`src/rtl/mix_columns_seq.sv`:
```
// Column-serial AES MixColumns stage: one 32-bit column per clock, result held
// until the next round stage accepts it; bypass passes the state through unchanged.
module mix_columns_seq #(
    parameter int unsigned NB   = 128,
    parameter int unsigned BYTE = 8
) (
    input  logic          clk,
    input  logic          rst_n,
    input  logic          in_valid,
    output logic          in_ready,
    input  logic [NB-1:0] in_data,
    input  logic          in_bypass,
    output logic          out_valid,
    input  logic          out_ready,
    output logic [NB-1:0] out_data
);

    localparam int unsigned COLW = 4 * BYTE;
    localparam int unsigned NCOL = NB / COLW;
    localparam int unsigned CW   = 2;

    typedef enum logic [1:0] {
        IDLE = 2'd0,
        BUSY = 2'd1,
        DONE = 2'd2
    } state_t;

    state_t          state_q, state_d;
    logic [CW-1:0]   col_q, col_d;
    logic [NB-1:0]   data_q, data_d;
    logic            in_ready_d;
    logic            out_valid_d;
    logic [NB-1:0]   out_data_d;

    // GF(2^8) multiply by 2 with the AES reduction polynomial
    function automatic logic [BYTE-1:0] xtime(input logic [BYTE-1:0] x);
        return {x[BYTE-2:0], 1'b0} ^ (x[BYTE-1] ? BYTE'(8'h1b) : BYTE'(0));
    endfunction

    function automatic logic [COLW-1:0] mix_col(input logic [COLW-1:0] col);
        logic [BYTE-1:0] a0, a1, a2, a3;
        logic [BYTE-1:0] d0, d1, d2, d3;
        logic [BYTE-1:0] b0, b1, b2, b3;
        a0 = col[0*BYTE +: BYTE];
        a1 = col[1*BYTE +: BYTE];
        a2 = col[2*BYTE +: BYTE];
        a3 = col[3*BYTE +: BYTE];
        d0 = xtime(a0);
        d1 = xtime(a1);
        d2 = xtime(a2);
        d3 = xtime(a3);
        b0 = d0 ^ (d1 ^ a1) ^ a2 ^ a3;
        b1 = a0 ^ d1 ^ (d2 ^ a2) ^ a3;
        b2 = a0 ^ a1 ^ d2 ^ (d3 ^ a3);
        b3 = (d0 ^ a0) ^ a1 ^ a2 ^ d3;
        return {b3, b2, b1, b0};
    endfunction

    // State and datapath registers
    always_ff @(posedge clk or negedge rst_n) begin
        if (!rst_n) begin
            state_q   <= IDLE;
            col_q     <= '0;
            data_q    <= '0;
            in_ready  <= 1'b0;
            out_valid <= 1'b0;
            out_data  <= '0;
        end else begin
            state_q   <= state_d;
            col_q     <= col_d;
            data_q    <= data_d;
            in_ready  <= in_ready_d;
            out_valid <= out_valid_d;
            out_data  <= out_data_d;
        end
    end

    // Next-state, column processing and output register inputs
    always_comb begin
        state_d     = state_q;
        col_d       = col_q;
        data_d      = data_q;
        in_ready_d  = in_ready;
        out_valid_d = out_valid;
        out_data_d  = out_data;

        unique case (state_q)
            IDLE: begin
                in_ready_d = 1'b1;
                if (in_valid && in_ready) begin
                    data_d     = in_data;
                    in_ready_d = 1'b0;
                    if (in_bypass) begin
                        state_d     = DONE;
                        out_valid_d = 1'b1;
                        out_data_d  = in_data;
                    end else begin
                        state_d = BUSY;
                        col_d   = '0;
                    end
                end
            end
            BUSY: begin
                for (int unsigned c = 0; c < NCOL; c++) begin
                    if (col_q == CW'(c)) begin
                        data_d[c*COLW +: COLW] = mix_col(data_q[c*COLW +: COLW]);
                    end
                end
                col_d = col_q + CW'(1);
                if (col_q == CW'(NCOL - 1)) begin
                    state_d     = DONE;
                    out_valid_d = 1'b1;
                    out_data_d  = data_d;
                end
            end
            DONE: begin
                if (out_ready) begin
                    state_d     = IDLE;
                    out_valid_d = 1'b0;
                    in_ready_d  = 1'b1;
                end
            end
            default: begin
                state_d     = IDLE;
                in_ready_d  = 1'b0;
                out_valid_d = 1'b0;
            end
        endcase
    end

endmodule
```
`config.mk`:
```
export PLATFORM = asap7
export DESIGN_NAME = mix_columns_seq
export DESIGN_NICKNAME = d
export VERILOG_FILES = /design/src/rtl/mix_columns_seq.sv
export SDC_FILE = /design/constraint.sdc
export NUM_CORES = 1
export LEC_CHECK = 0
export ABC_AREA = 1
export BUFFER_PORTS_ARGS = -buffer_cell BUFx2_ASAP7_75t_R
export CORE_UTILIZATION = 45
export CORNER = BC
export CTS_CLUSTER_SIZE = 10
export DETAILED_ROUTE_END_ITERATION = 10
export GPL_TIMING_DRIVEN = 0
export PLACE_DENSITY = 0.78
export SLEW_MARGIN = 20
export SYNTH_ARGS = -nofsm -noshare
export SYNTH_HDL_FRONTEND = slang
export SYNTH_SLANG_ARGS = --single-unit
```
`constraint.sdc`:
```
# times in ps, capacitances in fF
create_clock -name clk -period 189 [get_ports clk]
set_input_delay 9.45 -clock clk [delete_from_list [all_inputs] [get_ports clk]]
set_output_delay 9.45 -clock clk [all_outputs]
set_load 0.5 [all_outputs]
```
==> results.md, run 1 <==
* Status: finished, violations left
* Failing checks: negative setup slack
* Register area at 99.3 µm²
* Crit Reg-Reg Endpoint: out_data[83]
* Pin count of the biggest net entering global routing at 88
* Port buffer count at 262
* Hold depth at 7
* Share of layout cells above drive strength 1 at 45.9%
* Post-Syn Area at 317 µm²
* Max_cap viols at 0
* Total track usage at 12.4%
* Distinct cell type count after synthesis at 23
* Via density at 6.54
* Vias post-DR at 25290
* Slew Limit Fails at 0
* Clock slew at reported path FFs at 9 ps
* Hold path endpoint: state_q[1]
* N_diodes at 0
* Yosys warnings at 1
* Worst-Margin Slew at approximately 270 ps
* Longest Clk Path Bufs at 3
* Commonest non-fill, non-tap cell in the layout: BUFx2
* Crit start category: input pin
* Core box area at 693 µm²
* Worst Skew at roughly 11 ps
* Post-Syn Instances at between 2000 and 2500
* Slowest cell on crit path: BUFx2
* Sequential fraction of the synthesis area at 31.3%
* Fin nets at 3755
* Setup slack, reg-to-reg at -23 ps
* Period utilisation layout at 116%
* First-pass GRT wire length at ~13 mm
* Post-synth top area share at 31.3%
* RSZ-0062 raised after global routing: yes
* Worst min path class: in2reg
* Std cell rows at between 90 and 100
* Max-slew headroom at approximately 15%
* Worst hold slack at 5.19 ps
* Most used cell, CP: BUFx2
* Final setup fails at 314
* Gpl congestion at 0.578
* DR iter-0 viols at between 300 and 400
* Avg Inst Size Synth at 0.128 µm²
* Detail Route Antenna Nets at 0
* CP peak stage delay at 53 ps
* Die Area at 814 µm²
* Final Hold Violating Endpoints at 0
* Yosys reg bits at 262
* FILL cells at 3348
* DIE WIDTH at 28.5 µm
* Critical Path RT at 285 ps
* Arr. time, crit path at between 300 and 400 ps
* Multi-input logic area at approximately 190 µm²
* Starting Density at 45.7%
* Hold_sp: out_ready
* GRT overflow at 0
* Top cells by area, synth: DFFASRHQNx1, AOI21x1, XOR2x2
* TritonCTS clock tree: done
* Number of global-route vias before repair at ~24000
* Io pins at 263
* Clock Sinks at 262
* Die Y at 28.5 µm
* Minimum clock period at between 200 and 250 ps
* Dpl hpwl at 5.94 mm
* H-tree depth at 1
* TritonCTS buffer count at 30
* Critical Setup Path Class: in2async
* Largest fanout on the critical path at 78
* Residual DRC at 0
* R2R Path Start: state_q[1]
* Commonest cells after routing, fill and taps aside: BUFx2, AOI21x1, INVx1
* CP Capture Type: async pin
* CP startpoint: rst_n
* FMAX at 4580 MHz
* Setup ws final at -29.6 ps
* Initial DRT Pass Iterations at 4
* Worst R2R Path Depth at 8
* WL final at 8.54 mm
* CTS Root Cell: BUFx8
* Skew-Pair Late Insertion Delay at just under 80 ps
* Critical-path cell list: BUFx2 > BUFx2 > BUFx2 > BUFx8 > BUFx2 > BUFx2 > BUFx16f > BUFx16f
* Avg WL per Cell at 2.21 µm
* Biggest area consumer among synthesized cells: DFFASRHQNx1
* Area Overhead vs Synth at 31.2%
-- metal layers --
layer,routed length (µm),track usage (%)
M2,3010,28.0
M3,4410,27.3
M4,856,2.48
M5,263,2.46
M6,0,0
M7,0,0
-- state kept, by name, indices dropped and copies added (netlist names) --
| register | count |
|---|---|
| state_q | 2 |
| out_data | 128 |
| in_ready | 1 |
| out_valid | 1 |
| col_q | 2 |
| data_q | 128 |
-- worst max path at each step --
stage | to | slack [ps]
global placement | out_data[45] | -192
CTS | data_q[93] | -15
floorplan | out_data[100] | -20
global route | out_data[83] | -28
finish | data_q[37] | -30
detailed placement | out_data[83] | -47
-- worst max-delay path, delay by kind of cell --
kind / cells / cell delay, ps
buf+inv: 8 / 181
-- cell usage after synthesis, drive strengths merged --
cell       number
AND2          196
AND3            3
AO21            7
AOI21         575
BUF           135
DFFASRHQN     262
INV           430
NAND2         254
NOR2          198
OA21           66
OA22            1
OR2             5
OR3             1
TIEHI           1
XNOR2          24
XOR2          313
-- through the flow --
stage / instances / cell area (µm²) / TNS, ps / util (%) / setup slack [ps]
6_report: 3865 / 416 / -4270 / 60.0 / -29.6
5_1_grt: 3865 / 416 / -5061 / 60.0 / -28.5
4_1_cts: 3861 / 414 / -1998 / 59.8 / -14.5
3_5_place_dp: 3240 / 357 / -9698 / 51.6 / -46.7
3_3_place_gp: 3237 / 356 / -52917 / 51.4 / -192
2_1_floorplan: 2732 / 330 / -3294 / - / -19.8
-- area by class of cell --
class | instances | share of cell area [%]
repair buffers | 860 | 15.7
multi-input cells | 1643 | 45.1
clock inverters | 2 | 0.168
plain buffers | 133 | 3.90
clock buffers | 30 | 2.21
tie cells | 262 | 2.76
flip-flops and latches | 262 | 23.9
well taps | 243 | 1.70
inverters | 430 | 4.55
-- timing repair --
action | in CTS | in global routing
setup buffers | 21 | 1
endpoints found under the hold margin | 446 | 0
resized for setup | 116 | 21
pin swaps | 7 | 0
setup endpoints to repair | 259 | 303
cloned | 6 | 2
hold buffers | 564 | 0
-- cell families after synthesis --
family	Yosys count	synth area share, %
compound gates	649	23.5
xor+xnor	337	17.1
buf+inv	565	9.90
flops	262	31.3
other cells	1	0.0138
simple gates	657	18.2
Power of run 1 is not shown: default switching activity piles up to over one toggle a cycle in this logic, so the estimate is an artifact.
==> run 2: changes to the inputs <==
- clock period: 189 -> 180 ps (I/O delays scaled with it)
==> run 2 against run 1 <==
The flow still finishes with violations (negative setup slack). Cell count is 0.83% higher. Non-clock buffer count up 31. Flip-flop and latch count did not move. Routed wire length grew 2.9%. Critical path depth grew 1. Core utilization rose by 1.1 points. Global-route usage grew 0.087 points. Sequential share of layout area down 0.43 points. Hold slack got worse by 0.55 ps. Critical path type is now reg2reg. Largest cell class unchanged.
==> results.md, run 2 (synthesized netlist as in run 1, its figures left out) <==
* Port buffer count at 262 (unchanged)
* Largest fanout on the critical path at 6 (-92%)
* Via density at 6.61 (+1.1%)
* H-tree depth at 1 (unchanged)
* Crit start category: flip-flop
* Critical Setup Path Class: reg2reg
* Biggest regs: data_q x128, out_data x128
* N_diodes at 0 (unchanged)
* Slew Limit Fails at 0 (unchanged)
* Critical path capture point: out_data[46]
* TritonCTS clock tree: done
* Detail Route Antenna Nets at 0 (unchanged)
* Crit Reg-Reg Endpoint: out_data[46]
* Worst Skew at 11.5 ps (+0.844 ps)
* Worst-Margin Slew at 284 ps (+11.5 ps)
* GRT overflow at 0 (unchanged)
* Initial DRT Pass Iterations at 4 (unchanged)
* Setup ws final at -36.3 ps (-6.72 ps)
* Final Hold Violating Endpoints at 0 (unchanged)
* Max-slew headroom at 11.1% (-3.6 points)
* Longest Clk Path Bufs at 3 (unchanged)
* Starting Density at 45.7% (unchanged)
* Setup TNS at -6542 ps (-2272 ps)
* Failing checks: negative setup slack
* R2R Path Start: state_q[1]
* Clock Sinks at 262 (unchanged)
* Commonest non-fill, non-tap cell in the layout: BUFx2
* Die Area at 814 µm² (unchanged)
* Avg WL per Cell at 2.26 µm (+2.0%)
* Worst R2R Path Depth at 9 (+1)
* CP Capture Type: flip-flop
* Final setup fails at 258 (-18%)
* WL final at 8.79 mm (+2.9%)
* Dpl hpwl at 5.96 mm (+0.37%)
* Residual DRC at 0 (unchanged)
* TritonCTS buffer count at 30 (unchanged)
* Design Area, Final at 424 µm² (+1.8%)
* Area Overhead vs Synth at 33.6%
* FMAX at 4620 MHz
* Total track usage at 12.5% (+0.087 points)
* Final core occ at 61.1% (+1.1 points)
* Io pins at 263 (unchanged)
* RSZ-0062 raised after global routing: yes
* Skew-Pair Late Insertion Delay at 80 ps (about the same)
* Critical Path RT at 237 ps (-48 ps)
* Die Y at 28.5 µm (unchanged)
* Pin count of the biggest net entering global routing at 89 (+1.1%)
* Setup slack, reg-to-reg at -36 ps (-13 ps)
* Commonest cells after routing, fill and taps aside: BUFx2, AOI21x1, INVx1
* Clock slew at reported path FFs at 10 ps (about the same)
* CTS Root Cell: BUFx8
* Status: finished, violations left
* Minimum clock period at 216 ps
* DIE WIDTH at 28.5 µm (unchanged)
* Share of layout cells above drive strength 1 at 46.7% (+0.75 points)
* Worst min path class: in2reg
* First-pass GRT wire length at 13.1 mm (+0.63%)
* Vias post-DR at 25770 (+1.9%)
* Number of global-route vias before repair at 23730 (+0.48%)
* Fin nets at 3787 (+0.85%)
* DR iter-0 viols at 282 (-11%)
* Period utilisation layout at 120%
* Arr. time, crit path at 274 ps (-41 ps)
* Placed inst area at 358 µm² (about the same)
* Core box area at 693 µm² (unchanged)
* Std cell rows at 97 (unchanged)
* Max_cap viols at 0 (unchanged)
* Gpl congestion at 0.580 (+0.43%)
* CP startpoint: state_q[1]
[run 2: cell types whose count changed in the layout (fill, tap and decap cells not counted), moves of 5 or more]
cell	delta
BUFx12f	+22
NOR2x2	+9
AND2x2	-7
BUFx4f	+5
NOR2x1	-9
AND2x4	+7
[run 2: worst min path at each step]
stage / end / start / slack [ps] / cells after the start
final: out_data[85] / in_data[85] / 5 / 7
after global routing: out_data[85] / in_data[85] / 2 / 7
after CTS: out_data[62] / in_data[62] / 0.02 / 8
after detailed placement: out_data[102] / rst_n / 15 / 1
after global placement: data_q[108] / in_data[108] / 38 / 4
after floorplan: col_q[0] / rst_n / -8 / 0
[run 2: worst max-delay path, stage by stage, from the launching register on]
cell and delay, ps:
DFFASRHQNx1 49, NAND2x1 17, AO21x1 17, AND2x4 18, AND2x4 21, BUFx12f 15, BUFx12f 16, BUFx12f 15
NOR2x2 8, AOI21x1 10
[run 2: metal layers]
| layer | up-vias | GRT usage (%) | wire [µm] |
|---|---|---|---|
| M7 | - | 0 | 0 |
| M6 | 0 | 0 | 0 |
| M5 | 2 | 2.34 | 255 |
| M4 | 235 | 2.33 | 884 |
| M3 | 1681 | 27.8 | 4600 |
| M2 | 14249 | 28.1 | 3050 |
| M1 | 9603 | - | - |
[run 2: final cells by class]
| class | instances | area [µm²] |
|---|---|---|
| clock inverter | 2 | 0.700 |
| clock buffer | 30 | 9.19 |
| buffer | 130 | 17.7 |
| timing repair inverter | 1 | 0.0875 |
| tap | 243 | 7.09 |
| tie | 262 | 11.5 |
| timing repair buffer | 894 | 70.2 |
| sequential | 262 | 99.3 |
| fill | 3279 | 269 |
| multi-input combinational | 1643 | 189 |
| inverter | 430 | 19.1 |
[run 2: metrics by stage]
| step | instances | hold slack, ps | setup slack [ps] |
|---|---|---|---|
| after global placement | 3237 | 37.7 | -201 |
| after global routing | 3897 | 2.22 | -44.0 |
| after CTS | 3865 | 0.0221 | -27.1 |
| final | 3897 | 4.65 | -36.3 |
| after detailed placement | 3240 | 14.9 | -56.0 |
| after floorplan | 2732 | -7.90 | -28.8 |
[run 2: repair_timing]
item                                   in CTS  in global routing
hold buffers                              567                  0
setup buffers                              24                 23
resized for setup                          67                146
gates cloned                                4                 12
pin swaps                                   7                  6
setup endpoints to repair                 261                260
endpoints found under the hold margin     451                  0
Power of run 2 is left out for the same reason.
